This design was run with a modified .lib file in place of the original IHP SG13G2 PDK's. Gate delays, capacitances and power were changed (see the excerpt below), so these are not the results of the original IHP SG13G2. The PDK's .lef, .gds and wire RC files are unchanged.

==> config.mk <==
export PLATFORM = ihp-sg13g2
export DESIGN_NAME = buf_collector_flat
export DESIGN_NICKNAME = d
export VERILOG_FILES = /design/src/rtl/buf_collector_pkg.sv /design/src/rtl/buf_collector_if.sv /design/src/rtl/buf_capture_slot.sv /design/src/rtl/buf_collector.sv /design/src/flat_wrapper.sv
export SDC_FILE = /design/constraint.sdc
export NUM_CORES = 1
export LEC_CHECK = 0
export BUFFER_PORTS_ARGS = -buffer_cell sg13g2_buf_2
export CAP_MARGIN = 40
export CORE_ASPECT_RATIO = 0.7
export CORE_MARGIN = 20
export CORE_UTILIZATION = 50
export CTS_BUF_LIST = sg13g2_buf_16
export DETAILED_ROUTE_END_ITERATION = 12
export GPL_ROUTABILITY_DRIVEN = 0
export GPL_TIMING_DRIVEN = 0
export LIB_FILES = /design/modified/sg13g2_stdcell_typ_1p20V_25C.lib
export PLACE_DENSITY = 0.79
export SYNTH_ARGS = -nofsm -noshare
export SYNTH_HDL_FRONTEND = slang
export SYNTH_SLANG_ARGS = --single-unit
==> constraint.sdc <==
create_clock -name Clk -period 9.65 [get_ports Clk]
set_clock_uncertainty 0.15 [all_clocks]
set_input_delay 1.4475 -clock Clk [delete_from_list [all_inputs] [get_ports Clk]]
set_output_delay 1.4475 -clock Clk [all_outputs]
set_load 0.02 [all_outputs]
==> src/rtl/buf_collector_pkg.sv <==
// Shared types and constants for the per-core result buffer collector.
package buf_collector_pkg;
    localparam int          N_CORES_DEF = 4;
    localparam logic [31:0] SAD_INIT    = 32'hFFFF_FFFF;

    typedef enum logic [1:0] {
        IDLE = 2'd0,
        WAIT = 2'd1,
        SCAN = 2'd2,
        DONE = 2'd3
    } state_t;
endpackage

==> src/rtl/buf_collector_if.sv <==
// Core-side buffer bus plus result outputs; master = cores/board, slave = collector.
interface buf_collector_if import buf_collector_pkg::*; #(
    parameter int N_CORES = N_CORES_DEF,
    parameter int IDX_W   = 2
);
    logic                   clear;
    logic [N_CORES-1:0]     core_en;
    logic [N_CORES-1:0]     buf_flag;
    logic [32*N_CORES-1:0]  buf_val_1_bus;
    logic [32*N_CORES-1:0]  buf_val_2_bus;
    logic [N_CORES-1:0]     captured;
    logic                   busy;
    logic                   done;
    logic                   best_valid;
    logic [31:0]            best_sad;
    logic [31:0]            best_coord;
    logic [IDX_W-1:0]       best_core;

    modport master (
        output clear, core_en, buf_flag, buf_val_1_bus, buf_val_2_bus,
        input  captured, busy, done, best_valid, best_sad, best_coord, best_core
    );

    modport slave (
        input  clear, core_en, buf_flag, buf_val_1_bus, buf_val_2_bus,
        output captured, busy, done, best_valid, best_sad, best_coord, best_core
    );
endinterface

==> src/rtl/buf_capture_slot.sv <==
// One core's record slot: flag rise detect, first-record-wins capture of SAD/coord.
module buf_capture_slot (
    input  logic        Clk,
    input  logic        Reset,
    input  logic        clear,
    input  logic        accept_en,
    input  logic        buf_flag,
    input  logic [31:0] val_1,
    input  logic [31:0] val_2,
    output logic        captured,
    output logic [31:0] sad,
    output logic [31:0] coord
);
    logic flag_d;
    logic take;

    // flag_d is deliberately untouched by clear so a held flag is not re-captured.
    assign take = buf_flag & ~flag_d & ~captured & accept_en & ~clear;

    always_ff @(posedge Clk or posedge Reset) begin
        if (Reset) flag_d <= 1'b0;
        else       flag_d <= buf_flag;
    end

    always_ff @(posedge Clk or posedge Reset) begin
        if (Reset)      captured <= 1'b0;
        else if (clear) captured <= 1'b0;
        else if (take)  captured <= 1'b1;
    end

    always_ff @(posedge Clk or posedge Reset) begin
        if (Reset) begin
            sad   <= '0;
            coord <= '0;
        end else if (take) begin
            sad   <= val_1;
            coord <= val_2;
        end
    end
endmodule

==> src/rtl/buf_collector.sv <==
// Collects one SAD/coord record per enabled core, then serially scans for the minimum SAD.
module buf_collector import buf_collector_pkg::*; #(
    parameter int N_CORES = N_CORES_DEF,
    parameter int IDX_W   = 2
) (
    input logic            Clk,
    input logic            Reset,
    buf_collector_if.slave bus
);
    state_t             state, state_nxt;
    logic [IDX_W-1:0]   idx;
    logic [N_CORES-1:0] captured;
    logic [31:0]        slot_sad   [N_CORES];
    logic [31:0]        slot_coord [N_CORES];
    logic               complete;
    logic               accept_en;
    logic               scan_start;
    logic               last_idx;
    logic [31:0]        best_sad, best_coord;
    logic [IDX_W-1:0]   best_core;
    logic               best_valid;

    for (genvar g = 0; g < N_CORES; g++) begin : g_slot
        buf_capture_slot u_slot (
            .Clk       (Clk),
            .Reset     (Reset),
            .clear     (bus.clear),
            .accept_en (accept_en),
            .buf_flag  (bus.buf_flag[g]),
            .val_1     (bus.buf_val_1_bus[32*g +: 32]),
            .val_2     (bus.buf_val_2_bus[32*g +: 32]),
            .captured  (captured[g]),
            .sad       (slot_sad[g]),
            .coord     (slot_coord[g])
        );
    end

    assign complete   = &(captured | ~bus.core_en);
    assign accept_en  = (state != DONE);
    assign last_idx   = (idx == IDX_W'(N_CORES - 1));
    assign scan_start = (state_nxt == SCAN) && (state != SCAN);

    always_ff @(posedge Clk or posedge Reset) begin
        if (Reset) state <= IDLE;
        else       state <= state_nxt;
    end

    // IDLE skips WAIT when every enabled core has already reported.
    always_comb begin
        state_nxt = state;
        if (bus.clear) begin
            state_nxt = IDLE;
        end else begin
            case (state)
                IDLE: if (complete) state_nxt = SCAN;
                      else if (|captured) state_nxt = WAIT;
                WAIT: if (complete) state_nxt = SCAN;
                SCAN: if (last_idx) state_nxt = DONE;
                DONE: state_nxt = DONE;
                default: state_nxt = IDLE;
            endcase
        end
    end

    always_comb begin
        bus.busy = 1'b0;
        bus.done = 1'b0;
        case (state)
            WAIT, SCAN: bus.busy = 1'b1;
            DONE:       bus.done = 1'b1;
            default: ;
        endcase
    end

    always_ff @(posedge Clk or posedge Reset) begin
        if (Reset)                        idx <= '0;
        else if (bus.clear || state != SCAN) idx <= '0;
        else                              idx <= idx + IDX_W'(1);
    end

    // Strict less-than keeps the lower index on equal SADs.
    always_ff @(posedge Clk or posedge Reset) begin
        if (Reset) begin
            best_sad   <= SAD_INIT;
            best_coord <= '0;
            best_core  <= '0;
            best_valid <= 1'b0;
        end else if (bus.clear || scan_start) begin
            best_sad   <= SAD_INIT;
            best_coord <= '0;
            best_core  <= '0;
            best_valid <= 1'b0;
        end else if (state == SCAN && bus.core_en[idx]) begin
            best_valid <= 1'b1;
            if (slot_sad[idx] < best_sad) begin
                best_sad   <= slot_sad[idx];
                best_coord <= slot_coord[idx];
                best_core  <= idx;
            end
        end
    end

    assign bus.captured   = captured;
    assign bus.best_sad   = best_sad;
    assign bus.best_coord = best_coord;
    assign bus.best_core  = best_core;
    assign bus.best_valid = best_valid;
endmodule
==> src/flat_wrapper.sv <==
// flat-port wrapper written by rule: the top's interface ports become plain ports
module buf_collector_flat import buf_collector_pkg::*;
#(
    parameter int N_CORES = N_CORES_DEF,
    parameter int IDX_W   = 2
)
  (Clk, Reset, bus_clear, bus_core_en, bus_buf_flag, bus_buf_val_1_bus, bus_buf_val_2_bus, bus_captured, bus_busy, bus_done, bus_best_valid, bus_best_sad, bus_best_coord, bus_best_core);
  buf_collector_if #(.N_CORES(N_CORES), .IDX_W(IDX_W)) bus_i ();
  input logic Clk;
  input logic Reset;
  input wire logic [$bits(bus_i.clear)-1:0] bus_clear;
  input wire logic [$bits(bus_i.core_en)-1:0] bus_core_en;
  input wire logic [$bits(bus_i.buf_flag)-1:0] bus_buf_flag;
  input wire logic [$bits(bus_i.buf_val_1_bus)-1:0] bus_buf_val_1_bus;
  input wire logic [$bits(bus_i.buf_val_2_bus)-1:0] bus_buf_val_2_bus;
  output wire logic [$bits(bus_i.captured)-1:0] bus_captured;
  output wire logic [$bits(bus_i.busy)-1:0] bus_busy;
  output wire logic [$bits(bus_i.done)-1:0] bus_done;
  output wire logic [$bits(bus_i.best_valid)-1:0] bus_best_valid;
  output wire logic [$bits(bus_i.best_sad)-1:0] bus_best_sad;
  output wire logic [$bits(bus_i.best_coord)-1:0] bus_best_coord;
  output wire logic [$bits(bus_i.best_core)-1:0] bus_best_core;
  assign bus_i.clear = bus_clear;
  assign bus_i.core_en = bus_core_en;
  assign bus_i.buf_flag = bus_buf_flag;
  assign bus_i.buf_val_1_bus = bus_buf_val_1_bus;
  assign bus_i.buf_val_2_bus = bus_buf_val_2_bus;
  assign bus_captured = bus_i.captured;
  assign bus_busy = bus_i.busy;
  assign bus_done = bus_i.done;
  assign bus_best_valid = bus_i.best_valid;
  assign bus_best_sad = bus_i.best_sad;
  assign bus_best_coord = bus_i.best_coord;
  assign bus_best_core = bus_i.best_core;
  buf_collector #(.N_CORES(N_CORES), .IDX_W(IDX_W)) u_core (.Clk(Clk), .Reset(Reset), .bus(bus_i));
endmodule
==> ihp-sg13g2_excerpts/config.mk <==
# Some lines of ihp-sg13g2/config.mk
# The design's config.mk overrides what is set with ?=.
export DONT_USE_CELLS += \
sg13g2_lgcp_1 \
sg13g2_sighold \
sg13g2_slgcp_1 \
sg13g2_dfrbp_2
export IO_PLACER_V ?= Metal2
export IO_PLACER_H ?= Metal3
export CORE_MARGIN ?= 17.5
export PLACE_DENSITY ?= 0.65
export MIN_ROUTING_LAYER    ?= Metal2
export MAX_ROUTING_LAYER    ?= Metal5
==> ihp-sg13g2_excerpts/tech.lef <==
# Some lines of ihp-sg13g2/lef/sg13g2_tech.lef
LAYER Metal2
  TYPE ROUTING ;
  DIRECTION VERTICAL ;
  PITCH 0.48 ;
  WIDTH 0.20 ;
END Metal2
LAYER Metal3
  TYPE ROUTING ;
  DIRECTION HORIZONTAL ;
  PITCH 0.42 ;
  WIDTH 0.20 ;
END Metal3
LAYER Metal4
  TYPE ROUTING ;
  DIRECTION VERTICAL ;
  PITCH 0.48 ;
  WIDTH 0.20 ;
END Metal4
LAYER Metal5
  TYPE ROUTING ;
  DIRECTION HORIZONTAL ;
  PITCH 0.42 ;
  WIDTH 0.20 ;
END Metal5
# Some lines of ihp-sg13g2/lef/sg13g2_stdcell.lef
SITE CoreSite
  CLASS CORE ;
  SIZE 0.48 BY 3.78 ;
END CoreSite
==> ihp-sg13g2_excerpts/setRC.tcl <==
# Some lines of ihp-sg13g2/setRC.tcl
# kohm/um and pF/um, for estimates until the routed wires are extracted.
set_layer_rc -layer Metal2 -resistance 2.53519E-03 -capacitance 1.69121E-04
set_layer_rc -layer Metal3 -resistance 1.54329E-03 -capacitance 1.82832E-04
set_layer_rc -layer Metal4 -resistance 6.31424E-04 -capacitance 1.66454E-04
set_layer_rc -layer Metal5 -resistance 6.84051E-04 -capacitance 8.57431E-05
set_wire_rc -signal -resistance 2.07259E-03 -capacitance 1.73072E-04
set_wire_rc -clock -resistance 2.48603E-03 -capacitance 1.44812E-04
==> ihp-sg13g2_excerpts/modified/cells.lib <==
/* Modified .lib (not the original IHP SG13G2 values) */
/* Excerpt of the modified library that the flow read. Cells: for some kinds of gate, the type with
   the most total area after synthesis of the first run. It also covers part of the worst setup path
   after synthesis of the first run. Delay tables are given for some arcs of that path, cut to the
   rows and columns near its slews and loads. Of an arc's conditions, only those that set its delay
   on the path are kept. Further tables are examples, with their first few index points only. Other
   cells, attributes and tables are omitted. */
/* /design/modified/sg13g2_stdcell_typ_1p20V_25C.lib (modified) */
library (sg13g2_stdcell_typ_1p20V_25C) {
  delay_model : table_lookup;
  capacitive_load_unit (1,pf);
  leakage_power_unit : "1pW";
  time_unit : "1ns";
  voltage_unit : "1V";
  input_threshold_pct_fall : 50;
  input_threshold_pct_rise : 50;
  nom_voltage : 1.2;
  output_threshold_pct_fall : 50;
  output_threshold_pct_rise : 50;
  slew_lower_threshold_pct_fall : 20;
  slew_lower_threshold_pct_rise : 20;
  slew_upper_threshold_pct_fall : 80;
  slew_upper_threshold_pct_rise : 80;
  power_lut_template (POWER_7x7ds1) {
    variable_1 : input_transition_time;
    variable_2 : total_output_net_capacitance;
  }
  lu_table_template (TIMING_DELAY_7x7ds1) {
    variable_1 : input_net_transition;
    variable_2 : total_output_net_capacitance;
  }
  power_lut_template (passive_POWER_7x1ds1) {
    variable_1 : input_transition_time;
  }
  cell (sg13g2_a22oi_1) {
    area : 10.8486;
    cell_leakage_power : 197.188;
    pin (Y) {
      direction : "output";
      function : "!((A1*A2)+(B1*B2))";
      max_capacitance : 0.3;
      timing () {
        related_pin : "A1";
        timing_sense : negative_unate;
        timing_type : combinational;
        cell_rise (TIMING_DELAY_7x7ds1) {
          index_1 ("0.0186, 0.0966");
          index_2 ("0.001, 0.0234, 0.039");
          values ( \
            "0.103825, 0.356256, 0.529423", \
            "0.157494, 0.420204, 0.594086" \
          );
        }
      }
    }
    pin (A1) {
      direction : "input";
      capacitance : 0.00270014;
    }
    pin (A2) {
      direction : "input";
      capacitance : 0.00269325;
    }
    pin (B1) {
      direction : "input";
      capacitance : 0.00264295;
    }
    pin (B2) {
      direction : "input";
      capacitance : 0.00262339;
    }
  }
  cell (sg13g2_and2_1) {
    area : 9.072;
    cell_leakage_power : 158.251;
    pin (X) {
      direction : "output";
      function : "(A*B)";
      max_capacitance : 0.3;
      timing () {
        related_pin : "A";
        timing_sense : positive_unate;
        timing_type : combinational;
        cell_rise (TIMING_DELAY_7x7ds1) {
          index_1 ("0.0186, 0.0966, 0.174");
          index_2 ("0.001, 0.0234");
          values ( \
            "0.0841978, 0.171554", \
            "0.125079, 0.213671", \
            "0.151906, 0.241548" \
          );
        }
      }
    }
    pin (A) {
      direction : "input";
      capacitance : 0.00213575;
    }
    pin (B) {
      direction : "input";
      capacitance : 0.00213034;
    }
  }
  cell (sg13g2_buf_1) {
    area : 7.2576;
    cell_leakage_power : 119.142;
    pin (X) {
      direction : "output";
      function : "A";
      max_capacitance : 0.3;
    }
    pin (A) {
      direction : "input";
      capacitance : 0.00194652;
    }
  }
  cell (sg13g2_buf_4) {
    area : 14.5152;
    pin (X) {
      direction : "output";
      function : "A";
      max_capacitance : 1.2;
      timing () {
        related_pin : "A";
        timing_sense : positive_unate;
        timing_type : combinational;
        cell_fall (TIMING_DELAY_7x7ds1) {
          index_1 ("0.0966, 0.174");
          index_2 ("0.001, 0.0936");
          values ( \
            "0.118816, 0.196415", \
            "0.148185, 0.228267" \
          );
        }
      }
    }
    pin (A) {
      direction : "input";
      capacitance : 0.00318385;
    }
  }
  cell (sg13g2_dfrbpq_1) {
    area : 48.9888;
    cell_leakage_power : 469.675;
    pin (Q) {
      direction : "output";
      function : "IQ";
      max_capacitance : 0.3;
      timing () {
        related_pin : "CLK";
        timing_sense : non_unate;
        timing_type : rising_edge;
        cell_rise (TIMING_DELAY_7x7ds1) {
          index_1 ("0.0186, 0.0966");
          index_2 ("0.001, 0.0234");
          values ( \
            "0.257915, 0.365567", \
            "0.319907, 0.428508" \
          );
        }
      }
    }
    pin (CLK) {
      direction : "input";
      capacitance : 0.00296356;
      internal_power () {
        rise_power (passive_POWER_7x1ds1) {
          index_1 ("0.0186, 0.0966");
          values ( \
            "0.0157969, 0.0152445" \
          );
        }
      }
    }
    pin (D) {
      direction : "input";
      capacitance : 0.00151899;
    }
    pin (RESET_B) {
      direction : "input";
      capacitance : 0.00544273;
    }
    ff (IQ,IQN) {
      clear : "RESET_B'";
      clocked_on : "CLK";
      next_state : "D";
    }
  }
  cell (sg13g2_inv_1) {
    area : 5.4432;
    cell_leakage_power : 74.9738;
    pin (Y) {
      direction : "output";
      function : "!(A)";
      max_capacitance : 0.3;
      timing () {
        related_pin : "A";
        timing_sense : negative_unate;
        timing_type : combinational;
        cell_rise (TIMING_DELAY_7x7ds1) {
          index_1 ("0.0186, 0.0966, 0.174");
          index_2 ("0.001, 0.0234, 0.039");
          values ( \
            "0.0220042, 0.0908397, 0.137107", \
            "0.0426217, 0.136296, 0.184406", \
            "0.0529215, 0.172302, 0.226024" \
          );
        }
      }
    }
    pin (A) {
      direction : "input";
      capacitance : 0.00283878;
    }
  }
  cell (sg13g2_mux2_1) {
    area : 18.144;
    cell_leakage_power : 330.094;
    pin (X) {
      direction : "output";
      function : "(!S*A0)+(S*A1)";
      max_capacitance : 0.3;
      timing () {
        related_pin : "S";
        timing_sense : negative_unate;
        timing_type : combinational;
        when : "(A0 * !A1)";
        cell_rise (TIMING_DELAY_7x7ds1) {
          index_1 ("0.0186, 0.0966, 0.174");
          index_2 ("0.001, 0.0234");
          values ( \
            "0.135208, 0.216221", \
            "0.17417, 0.255305", \
            "0.1984, 0.279505" \
          );
        }
      }
      internal_power () {
        related_pin : "S";
        rise_power (POWER_7x7ds1) {
          index_1 ("0.0186, 0.0966, 0.174");
          index_2 ("0.001, 0.0234, 0.039");
          values ( \
            "0.0084414, 0.00879535, 0.00882093", \
            "0.00835645, 0.00869246, 0.00874677", \
            "0.00832743, 0.0085976, 0.00865489" \
          );
        }
      }
    }
    pin (A0) {
      direction : "input";
      capacitance : 0.00308641;
    }
    pin (A1) {
      direction : "input";
      capacitance : 0.00320192;
    }
    pin (S) {
      direction : "input";
      capacitance : 0.00560584;
    }
  }
  cell (sg13g2_nand2_1) {
    area : 7.2576;
    cell_leakage_power : 66.6214;
    pin (Y) {
      direction : "output";
      function : "!(A*B)";
      max_capacitance : 0.3;
    }
    pin (A) {
      direction : "input";
      capacitance : 0.00291479;
    }
    pin (B) {
      direction : "input";
      capacitance : 0.0030079;
    }
  }
  cell (sg13g2_nand4_1) {
    area : 10.8864;
    pin (Y) {
      direction : "output";
      function : "!(A*B*C*D)";
      max_capacitance : 0.3;
      timing () {
        related_pin : "B";
        timing_sense : negative_unate;
        timing_type : combinational;
        cell_fall (TIMING_DELAY_7x7ds1) {
          index_1 ("0.0186, 0.0966");
          index_2 ("0.001, 0.0234");
          values ( \
            "0.123216, 0.431113", \
            "0.167991, 0.486519" \
          );
        }
      }
    }
    pin (A) {
      direction : "input";
      capacitance : 0.00289974;
    }
    pin (B) {
      direction : "input";
      capacitance : 0.00304044;
    }
    pin (C) {
      direction : "input";
      capacitance : 0.00305936;
    }
    pin (D) {
      direction : "input";
      capacitance : 0.00302933;
    }
  }
  cell (sg13g2_nor2_1) {
    area : 7.2576;
    cell_leakage_power : 69.6557;
    pin (Y) {
      direction : "output";
      function : "!(A+B)";
      max_capacitance : 0.3;
      internal_power () {
        related_pin : "B";
        rise_power (POWER_7x7ds1) {
          index_1 ("0.0186, 0.0966");
          index_2 ("0.001, 0.0234");
          values ( \
            "0.00345672, 0.00410326", \
            "0.00332763, 0.00371129" \
          );
        }
      }
    }
    pin (A) {
      direction : "input";
      capacitance : 0.00261498;
    }
    pin (B) {
      direction : "input";
      capacitance : 0.00251039;
    }
  }
  cell (sg13g2_nor3_1) {
    area : 9.072;
    pin (Y) {
      direction : "output";
      function : "!(A+B+C)";
      max_capacitance : 0.3;
      timing () {
        related_pin : "A";
        timing_sense : negative_unate;
        timing_type : combinational;
        cell_rise (TIMING_DELAY_7x7ds1) {
          index_1 ("0.174, 0.3294");
          index_2 ("0.001, 0.0234, 0.039");
          values ( \
            "0.157947, 0.435075, 0.618899", \
            "0.185763, 0.487787, 0.674768" \
          );
        }
      }
    }
    pin (A) {
      direction : "input";
      capacitance : 0.00258944;
    }
    pin (B) {
      direction : "input";
      capacitance : 0.00259914;
    }
    pin (C) {
      direction : "input";
      capacitance : 0.00249293;
    }
  }
  cell (sg13g2_o21ai_1) {
    area : 9.072;
    cell_leakage_power : 121.574;
    pin (Y) {
      direction : "output";
      function : "!((A1+A2)*B1)";
      max_capacitance : 0.3;
      timing () {
        related_pin : "A1";
        timing_sense : negative_unate;
        timing_type : combinational;
        cell_fall (TIMING_DELAY_7x7ds1) {
          index_1 ("0.0966, 0.174, 0.3294");
          index_2 ("0.001, 0.0234, 0.039");
          values ( \
            "0.136175, 0.328392, 0.449627", \
            "0.167188, 0.383714, 0.509739", \
            "0.207334, 0.473461, 0.613709" \
          );
        }
      }
    }
    pin (A1) {
      direction : "input";
      capacitance : 0.00300068;
    }
    pin (A2) {
      direction : "input";
      capacitance : 0.00297313;
    }
    pin (B1) {
      direction : "input";
      capacitance : 0.00285657;
    }
  }
  cell (sg13g2_or2_1) {
    area : 9.072;
    cell_leakage_power : 191.875;
    pin (X) {
      direction : "output";
      function : "(A+B)";
      max_capacitance : 0.3;
      timing () {
        related_pin : "A";
        timing_sense : positive_unate;
        timing_type : combinational;
        cell_rise (TIMING_DELAY_7x7ds1) {
          index_1 ("0.0186, 0.0966");
          index_2 ("0.001, 0.0234");
          values ( \
            "0.0992054, 0.21532", \
            "0.164614, 0.281649" \
          );
        }
      }
    }
    pin (A) {
      direction : "input";
      capacitance : 0.00229594;
    }
    pin (B) {
      direction : "input";
      capacitance : 0.00213632;
    }
  }
  cell (sg13g2_xnor2_1) {
    area : 14.5152;
    cell_leakage_power : 214.244;
    pin (Y) {
      direction : "output";
      function : "!(A^B)";
      max_capacitance : 0.3;
      timing () {
        related_pin : "A";
        timing_sense : non_unate;
        timing_type : combinational;
        cell_rise (TIMING_DELAY_7x7ds1) {
          index_1 ("0.0186, 0.0966, 0.174");
          index_2 ("0.001, 0.0234");
          values ( \
            "0.0576599, 0.1976", \
            "0.0868541, 0.231698", \
            "0.10499, 0.261149" \
          );
        }
      }
    }
    pin (A) {
      direction : "input";
      capacitance : 0.00624019;
    }
    pin (B) {
      direction : "input";
      capacitance : 0.00564802;
    }
  }
}
(results with the modified .lib)
== Yosys cells after proc, flatten, opt, wreduce, memory -nomap -nowiden ==
Index checks and enable logic that the tools add are counted.

* Add/subtract/negate cells: 1
* Order comparisons: 3
* Eq/ne operators: 7
* Multiplexer cells: 36
* Bitwise logic cells: 28
* Reductions and logical operators: 15

{| class="wikitable"
|+ Operators by type and width
! cell !! number
|-
| 32-bit two-way mux || 10
|-
| 32-bit binary-select mux with 2-bit select || 2
|-
| 32-bit < comparator || 1
|-
| 2-bit two-way mux || 9
|-
| 1-bit bitwise AND || 16
|-
| 1-bit two-way mux || 13
|-
| 2-bit nonzero test || 6
|-
| 1-bit NOT || 9
|-
| 2-bit == test (second input constant) || 4
|-
| 2-bit case mux with 4 select lines || 1
|-
| 2-bit != test (second input constant) || 2
|-
| 4-bit NOT || 1
|-
| 4-bit bitwise OR || 1
|-
| 4-bit AND reduction || 1
|-
| 4-bit OR reduction || 1
|-
| 3-bit greater-or-equal comparator (second input constant) || 1
|-
| 2-bit by 3-bit < comparator with 1-bit output (second input constant) || 1
|-
| 2-bit NOT with 3-bit output || 1
|-
| 2-bit by 1-bit adder with 2-bit output (second input constant) || 1
|-
| 1-bit binary-select mux with 2-bit select || 1
|-
| 2-bit by 1-bit == test with 1-bit output (second input constant) || 1
|-
| 1-bit logical AND || 2
|-
| 2-bit logical NOT || 1
|-
| 1-bit logical OR || 2
|-
| other kinds (2) || 2
|}

* Register bits: 335
* Bits of input ports: 267
* Output and inout port bits: 73
* Word-level logic and storage cells: 112

== Logic depth before layout (Yosys ltp) ==
Gate-level depths: netlist of the first run.

* Depth after elaboration: 11
* Depth in mapped cells: 16
* Mapped depth without buffers: 9

== Hierarchy ==
Synthesis of the first run repeated with hierarchy kept, for this count alone.

* Cells, all modules: 1149
* Area total of the unflattened synthesis: 29285.9 sq um

{| class="wikitable"
|+ Modules (own cells, without submodules)
! module !! times used !! cells each !! area each (sq um)
|-
| buf_capture_slot || 4 || 142 || 4746.5
|-
| buf_collector || 1 || 581 || 10300.0
|}

== Worst setup path after synthesis of the first run ==
OpenSTA, ideal clock, no wires.

* Path kind: input to register
* Start: input port bus_core_en[2]
* End: register u_core.best_sad[0] (netlist: u_core.bus.best_sad[0])
* Setup time: 0.198 ns
* Arrival time: 2.935 ns
* Data required time: 9.302 ns
* Slack: 6.367 ns
* Stages on the path: 10
* Path buffers: 3
* Path through: mux4_1 nand4_1 nor3_1 o21ai_1 nand2_1 nand3_1 buf_4 buf_16 buf_16 mux2_1

* Cells in the longest elaborated chain, start to end: 11

{| class="wikitable"
|+ Ends and longest elaborated chain
! element !! line !! text
|-
| start: declaration || flat_wrapper.sv:12 || <nowiki>input wire logic [$bits(bus_i.core_en)-1:0] bus_core_en;</nowiki>
|-
| 4-bit NOT || buf_collector.sv:38 || <nowiki>assign complete = &(captured | ~bus.core_en);</nowiki>
|-
| 4-bit bitwise OR || buf_collector.sv:38 ||
|-
| 4-bit AND reduction || buf_collector.sv:38 ||
|-
| 2-bit two-way mux, on equally long branches || buf_collector.sv:57, buf_collector.sv:55 ||
|-
| 2-bit case mux with 4 select lines || buf_collector.sv:54 || <nowiki>case (state)</nowiki>
|-
| 2-bit two-way mux || buf_collector.sv:51 || <nowiki>if (bus.clear) begin</nowiki>
|-
| 2-bit == test || buf_collector.sv:41 || <nowiki>assign scan_start = (state_nxt == SCAN) && (state != SCAN);</nowiki>
|-
| 1-bit logical AND || buf_collector.sv:41 ||
|-
| 1-bit logical OR || buf_collector.sv:88 || <nowiki>end else if (bus.clear || scan_start) begin</nowiki>
|-
| 2-bit nonzero test (no source line) || - ||
|-
| 2-bit AND reduction (no source line) || - ||
|-
| end signal: assignment || buf_collector.sv:96 || <nowiki>best_sad <= slot_sad[idx];</nowiki>
|-
| end: declaration || buf_collector.sv:19 || <nowiki>logic [31:0] best_sad, best_coord;</nowiki>
|}

Several ways; a longest one is shown, not always the timed one. The select of a mux whose other input is x is not followed.
A chain may end at the register's enable or synchronous reset.

== Final worst setup path of the first run ==
* Start: register u_core.idx[0]
* End: register u_core.best_coord[29] (netlist: u_core.bus.best_coord[29])

* Cells in the longest elaborated chain, start to end: 9

{| class="wikitable"
|+ Ends and longest elaborated chain
! element !! line !! text
|-
| start: declaration || buf_collector.sv:11 || <nowiki>logic [IDX_W-1:0] idx;</nowiki>
|-
| start signal: assignment || buf_collector.sv:78 || <nowiki>else idx <= idx + IDX_W'(1);</nowiki>
|-
| branches (longest 9 deep; another with 32-bit < comparator) || - ||
|-
| end signal: assignment || buf_collector.sv:97 || <nowiki>best_coord <= slot_coord[idx];</nowiki>
|-
| end: declaration || buf_collector.sv:19 ||
|}

Several ways; the timed one is not identified. The select of a mux whose other input is x is not followed.

== Cells and area after synthesis of the first run, for the excerpt's cell types ==
{| class="wikitable"
|+ Instances and area
! cell type !! number !! area of all instances (sq um)
|-
| dfrbpq_1 || 335 || 16411.2
|-
| mux2_1 || 345 || 6259.7
|-
| nor2_1 || 86 || 624.2
|-
| buf_1 || 68 || 493.5
|-
| and2_1 || 43 || 390.1
|-
| inv_1 || 47 || 255.8
|-
| xnor2_1 || 16 || 232.2
|-
| nor3_1 || 19 || 172.4
|-
| o21ai_1 || 17 || 154.2
|-
| a22oi_1 || 13 || 141.0
|-
| nand2_1 || 17 || 123.4
|-
| buf_4 || 5 || 72.6
|-
| nand4_1 || 4 || 43.5
|-
| or2_1 || 4 || 36.3
|-
| other types (18) || 167 || 3806.6
|-
| all cells || 1186 || 29216.8
|}

== Worst setup path after synthesis of the first run, arc by arc ==
OpenSTA, ideal clock, no wires.

* Path kind: input to register
* Arrival at the input port: 1.4475 ns

{| class="wikitable"
|+ Arcs
! cell type !! timing arc !! edge in and out !! input transition (ns) !! fanout !! output load (pF) !! cell delay (ns) !! arrival at the output (ns)
|-
| mux4_1 || A2 -> X || rise -> rise || 0.0000 || 2 || 0.0058 || 0.1776 || 1.6251
|-
| nand4_1 || B -> Y || rise -> fall || 0.0545 || 3 || 0.0075 || 0.2341 || 1.8592
|-
| nor3_1 || A -> Y || fall -> rise || 0.2198 || 1 || 0.0031 || 0.1926 || 2.0518
|-
| o21ai_1 || A1 -> Y || rise -> fall || 0.1248 || 1 || 0.0029 || 0.1643 || 2.2161
|-
| nand2_1 || A -> Y || fall -> rise || 0.1127 || 1 || 0.0029 || 0.0930 || 2.3091
|-
| nand3_1 || A -> Y || rise -> fall || 0.0715 || 1 || 0.0030 || 0.1287 || 2.4378
|-
| buf_4 || A -> X || fall -> fall || 0.1024 || 3 || 0.0289 || 0.1444 || 2.5822
|-
| buf_16 || A -> X || fall -> fall || 0.0466 || 10 || 0.0910 || 0.1101 || 2.6923
|-
| buf_16 || A -> X || fall -> fall || 0.0400 || 10 || 0.0555 || 0.0988 || 2.7911
|-
| mux2_1 || S -> X || fall -> rise || 0.0321 || 1 || 0.0015 || 0.1438 || 2.9349
|}

* Arrival time: 2.9349 ns
* Data required time: 9.3017 ns
* Slack: 6.3668 ns

(results with the modified .lib)
==> results of run 1 <==
[flip-flops by register name (all words and copies together), names as in the netlist]
name,cells
u_core.g_slot.u_slot.flag_d,4
u_core.state,2
u_core.g_slot.u_slot.captured,4
u_core.bus.best_sad,32
u_core.bus.best_coord,32
u_core.g_slot.u_slot.coord,128
u_core.idx,2
u_core.g_slot.u_slot.sad,128
u_core.bus.best_core,2
u_core.bus.best_valid,1
[where the power goes]
group          total [mW]  switching (mW)  internal, mW
combinational       0.590           0.228         0.362
sequential           3.30           0.110          3.19
clock                1.70           0.417          1.29
total                5.60           0.755          4.84
[logic make-up after synthesis]
group	share of synthesized area [%]
and+or+nand+nor	7.15
xor gates and xnor gates	0.845
DFF	56.2
muxes	29.2
AOI/OAI and AO/OA	1.75
buffers and inverters	4.83
[path summary, 6_finish.rpt]
kind	startpoint	to	slack, ns	depth (start not counted)
worst min-delay path	u_core.g_slot[0].u_slot.coord[27]$_DFFE_PP0P_	u_core.g_slot[0].u_slot.coord[27]$_DFFE_PP0P_	0.34	1
worst max register to register	u_core.idx[0]$_DFF_PP0_	u_core.bus.best_coord[29]$_DFFE_PP0P_	3.28	20
min in group asynchronous	Reset	u_core.g_slot[3].u_slot.sad[2]$_DFFE_PP0P_	1.79	3
max in group asynchronous	Reset	u_core.g_slot[0].u_slot.sad[27]$_DFFE_PP0P_	6.54	7
worst max-delay path	u_core.idx[0]$_DFF_PP0_	u_core.bus.best_coord[29]$_DFFE_PP0P_	3.28	20
worst min register to register	u_core.g_slot[0].u_slot.coord[27]$_DFFE_PP0P_	u_core.g_slot[0].u_slot.coord[27]$_DFFE_PP0P_	0.34	1
[synth_stat cells, types with 4 or more instances]
library cell,n,share of area [%]
a21o_1,9,0.39
a21oi_1,8,0.25
a22oi_1,13,0.48
and2_1,43,1.3
and3_1,5,0.22
buf_1,68,1.7
buf_16,10,1.6
buf_4,5,0.25
buf_8,5,0.40
dfrbpq_1,335,56
inv_1,47,0.88
mux2_1,345,21
mux4_1,60,7.8
nand2_1,17,0.42
nand2b_1,4,0.12
nand3_1,4,0.12
nand4_1,4,0.15
nor2_1,86,2.1
nor2b_1,40,1.2
nor3_1,19,0.59
nor4_1,11,0.41
o21ai_1,17,0.53
or2_1,4,0.12
xnor2_1,16,0.79
[layer usage]
layer,vias to the layer above,global-route usage [%]
Metal4,2,0.0755
Metal2,5242,25.3
Metal5,-,0
Metal3,141,21.5
Metal1,5570,-
[cells in the final DEF, fill, tap and decap left out, types with 5 or more instances in the layout]
master | synthesis | final
mux2_1 | 345 | 345
buf_2 | 2 | 340
dfrbpq_1 | 335 | 335
buf_1 | 68 | 193
nor2_1 | 86 | 86
buf_16 | 10 | 67
mux4_1 | 60 | 60
inv_1 | 47 | 48
and2_1 | 43 | 43
nor2b_1 | 40 | 40
nor3_1 | 19 | 19
o21ai_1 | 17 | 17
nand2_1 | 17 | 17
xnor2_1 | 16 | 16
a22oi_1 | 13 | 13
nor4_1 | 11 | 11
a21o_1 | 9 | 9
a21oi_1 | 8 | 8
buf_8 | 5 | 5
buf_4 | 5 | 5
and3_1 | 5 | 5
[per-stage QoR]
stage	worst slack [ns]	utilization, %	setup TNS [ns]	std cells	power (mW)
after floorplan	0.577	-	0	1186	3.75
after global placement	-2.03	56.9	-608.53	1524	3.95
after detailed placement	3.21	58.5	0	1649	3.90
after CTS	3.15	63.1	0	1707	5.59
after global routing	2.82	63.1	0	1707	5.70
final	3.28	63.1	0	1707	5.60
[cell type report]
cell class / count / area, um^2 / share of cell area, %
Clock buffer: 57 / 2590 / 7.23
Timing Repair Buffer: 463 / 3970 / 11.1
Clock inverter: 1 / 5.44 / 0.0152
Buffer: 90 / 1160 / 3.23
Sequential cell: 335 / 16400 / 45.9
Multi-Input combinational cell: 714 / 11400 / 31.8
Inverter: 47 / 256 / 0.715
==> results.ini, run 1 <==
[route]
wl_metal4_um = 936
metal3WireLength_mm = 36.9
post_drt_wl_per_cell_um = 42.5
wl_mm = 72.6
ant_nets = 0
drt_pass1_iterations = 5
vias = 11000
vias_per_cell = 6.42
metal2Wirelength_mm = 34.7
drc = 0
top_layer = Metal5
drt_iter0_drc = 405

[die]
well_tap_count = 0
core-area_mm2 = 0.0567
ios = 340
initial_core_util_pct = 51.5
dieArea_mm2 = 0.0797
die_w_um = 329
die_y_um = 242
core.rowCount = 52

[cells_and_area]
fin_nets = 1969
design_area_mm2 = 0.0358
num-fill-cells = 2613
area_growth_pct = 22.5
drive_above_1_share_pct = 24.5
diodes = 0

[yosys]
yosysUniqueCellTypes = 32
syn_area_per_cell_um2 = 24.6
ys_seq_area_share_pct = 56.2
ys.flop_type = dfrbpq_1
syn_nets = 1453
netlist_area_mm2 = 0.0292
ys_warn_count = 1
ys_ff_latch = 335
synthCells = 1186

[clocking]
cts-resized-gates = 0
clockRootBuffer = buf_16
clock-sinks = 335
cts.clk_slew.worst_paths_ns = 0.03
clkLatencyLatePin_ns = 0.32
numCtsBuffers = 51
cts_hold_buf = 0
postCtsSetupBuffers = 0
htreeDepth = 3
cts_buffer_depth = 3
cts_tree = done

[global_route]
grt_use_total_pct = 11.7
antenna_found_initial = 0
grt_pass1_wl_mm = 103
grt_max_degree = 9
first_global_vias = 12100
grt_overflow = 0

[timing]
final_hold_viol_count = 0
fmax_mhz = 157
drv_fanout = 0
finalSetupViolations = 0
worst_hold_slack_ns = 0.336
period_share_pct = 66.0
worst_slew_pin_slew_ns = 0.723
grt_setup_unrepaired = no
drv_slew = 0
fin_crit_ns = 6.37
slew_headroom_pct = 71.2

[worst_setup_path]
start_kind = register
crit_chain = buf_8 > buf_16 > buf_1 > buf_8 > buf_1 > buf_8 > buf_1 > and3_1 > nor4_1 > a22oi_1 > a21oi_2 > nor4_1 > o21ai_1 > nand3_1 > buf_4 > buf_16 > buf_1 > buf_16 > buf_1 > mux2_1
crit_family = buffers and inverters
crit_type = reg2reg
crit_fanout = 8
worst_setup_path_end_kind = register
max_stage_delay_ns = 0.56
critPathBufInv = 12
required_ns = 9.62
crit_slowest_cell = nor4_1
crit_arrival_ns = 6.33
crit_top_cell = buf_1

[placed_design]
portBuffers = 338
dp_hpwl_mm = 59.0
post_dp_cell_area_mm2 = 0.0332

[power]
vdd_drop_max_mv = 2.83
p_per_area_mw_per_mm2 = 156
power.leakage_nw = 2410

[min_path]
hp-class = reg2reg

[status]
outcome = complete, no violations

[flow_run]
maxCapViolCount = 0

Note: power is estimated with default switching activity, not from simulation.
==> inputs of run 2 (changes only) <==
Settings changed: PLACE_DENSITY 0.79 to 0.82.
Clock period 9.65 ns to 5.2 ns, I/O delays scaled along.
(results with the modified .lib)
==> run 2 against run 1 <==
- global-route usage up 0.25 points
- core utilization up 0.10 points
- total power up 86%
- setup slack worse by 3.1 ns
- critical path type unchanged
- non-clock buffer count up 1
- sequential share of layout area down 0.074 points
- final area up 0.16%
- cell count about the same
- clock power up 86%
- critical path depth up 1
- worst hold slack about the same
- highest routed layer unchanged
==> results.ini, run 2 (synthesis gave the netlist of run 1 again) <==
[clocking]
cts_tree = done
postCtsSetupBuffers = 0
clockRootBuffer = buf_16
clkLatencyLatePin_ns = 0.32
cts_hold_buf = 0
cts.clk_slew.worst_paths_ns = 0.03
clock-sinks = 335
cts_buffer_depth = 3
htreeDepth = 3
numCtsBuffers = 51

[cells_and_area]
final_cell_mix = buf_2, mux2_1, dfrbpq_1
area_growth_pct = 22.7
fin_nets = 1970
diodes = 0
num-fill-cells = 2544
fin_util_pct = 63.2
drive_above_1_share_pct = 25.4
layout_commonest_cell = buf_2
reg.largest.list = u_core.g_slot.u_slot.coord: 128 flops, u_core.g_slot.u_slot.sad: 128 flops

[die]
die_w_um = 329
core-area_mm2 = 0.0567
initial_core_util_pct = 51.5
ios = 340
well_tap_count = 0
die_y_um = 242
dieArea_mm2 = 0.0797
core.rowCount = 52

[worst_setup_path]
crit_type = reg2reg
rrSetupSlack_ns = 0.23
worst_setup_path_end_kind = register
required_ns = 5.17
crit_fanout = 8
crit_arrival_ns = 4.94
start_kind = register

[route]
vias = 11300
ant_nets = 0
drt_iter0_drc = 561
vias_per_cell = 6.61
post_drt_wl_per_cell_um = 43.4
drc = 0
wl_mm = 74.2
drt_pass1_iterations = 5

[power]
p_per_area_mw_per_mm2 = 290
internal_power_mw = 8.98
power.leakage_nw = 2430
vdd_drop_max_mv = 3.47
p_seq_share_pct = 58.9
sw_frac_of_total_pct = 13.6
switchingPower_mw = 1.42
combPwrFrac_pct = 10.5
clockPowerShare_pct = 30.5
power_mw = 10.4

[global_route]
grt_max_degree = 9
grt_overflow = 0
antenna_found_initial = 0
first_global_vias = 12300
grt_pass1_wl_mm = 105
grt_use_total_pct = 11.9

[timing]
drv_fanout = 0
worst_slew_pin_slew_ns = 0.572
finalSetupViolations = 0
tns_ns = 0
slew_headroom_pct = 77.2
drv_slew = 0
worst_hold_slack_ns = 0.336
fin_crit_ns = 4.97
final_hold_viol_count = 0
fmax_mhz = 201
period_share_pct = 95.6
fin_ws_ns = 0.228
grt_setup_unrepaired = no

[placed_design]
dp_hpwl_mm = 59.5
portBuffers = 338
pre_cts_slack_ns = -1.27

[status]
outcome = complete, no violations

[flow_run]
maxCapViolCount = 0

[min_path]
hp-class = reg2reg

[run 2: metal layers]
metal / global-route usage [%] / vias up / wire (um)
Metal1: - / 5568 / -
Metal2: 26.6 / 5447 / 35800
Metal3: 21.2 / 267 / 36400
Metal4: 0.340 / 6 / 1940
Metal5: 0 / - / 15
[run 2: final timing paths]
path                                                          startpoint                                             to  depth (start not counted)
min                        u_core.g_slot[0].u_slot.coord[22]$_DFFE_PP0P_  u_core.g_slot[0].u_slot.coord[22]$_DFFE_PP0P_                          1
max                                              u_core.idx[0]$_DFF_PP0_          u_core.bus.best_coord[21]$_DFFE_PP0P_                         21
max in group asynchronous                                          Reset    u_core.g_slot[2].u_slot.sad[12]$_DFFE_PP0P_                          8
max reg2reg                                      u_core.idx[0]$_DFF_PP0_          u_core.bus.best_coord[21]$_DFFE_PP0P_                         21
min in group asynchronous                                          Reset  u_core.g_slot[2].u_slot.coord[29]$_DFFE_PP0P_                          4
min reg2reg                u_core.g_slot[0].u_slot.coord[22]$_DFFE_PP0P_  u_core.g_slot[0].u_slot.coord[22]$_DFFE_PP0P_                          1
[run 2: area by class of cell]
cell class / count / area [um^2] / share of cell area, %
Sequential cell: 335 / 16400 / 45.8
Multi-Input combinational cell: 714 / 11400 / 31.8
Timing Repair Buffer: 464 / 4020 / 11.2
Buffer: 90 / 1160 / 3.22
Inverter: 47 / 258 / 0.719
Clock buffer: 57 / 2590 / 7.21
Clock inverter: 1 / 5.44 / 0.0152
[run 2: what timing repair did]
action / 4_1_cts / 5_1_grt
resized for setup: 13 / 3
pin swaps: 0 / 0
endpoints found under the setup margin: 60 / 32
[run 2: per-stage QoR]
step | instances | instance area [um^2]
2_1_floorplan | 1186 | 29200
3_3_place_gp | 1524 | 32300
3_5_place_dp | 1650 | 33200
4_1_cts | 1708 | 35800
5_1_grt | 1708 | 35800
6_report | 1708 | 35800
[run 2: worst max-delay path: stages, from the launching register on]
cell and delay (ns):
dfrbpq_1 0.31, buf_8 0.12, buf_16 0.09, buf_4 0.22, buf_8 0.17, buf_2 0.26, buf_8 0.18, buf_2 0.23
nor2_1 0.12, mux2_1 0.18, nor4_1 0.21, nand4_1 0.30, a21o_1 0.30, o21ai_1 0.21, o21ai_1 0.31, nand3_1 0.17
buf_4 0.18, buf_16 0.11, buf_4 0.22, buf_16 0.15, buf_1 0.29, mux2_1 0.28
[run 2: power by group through the flow]
stage | combinational (mW) | sequential (mW) | clock, mW
after floorplan | 0.741 | 6.16 | 0
after global placement | 1.01 | 6.23 | 0
after detailed placement | 1.08 | 6.17 | 0
after CTS | 1.09 | 6.13 | 3.17
after global routing | 1.17 | 6.17 | 3.26
final | 1.10 | 6.13 | 3.17
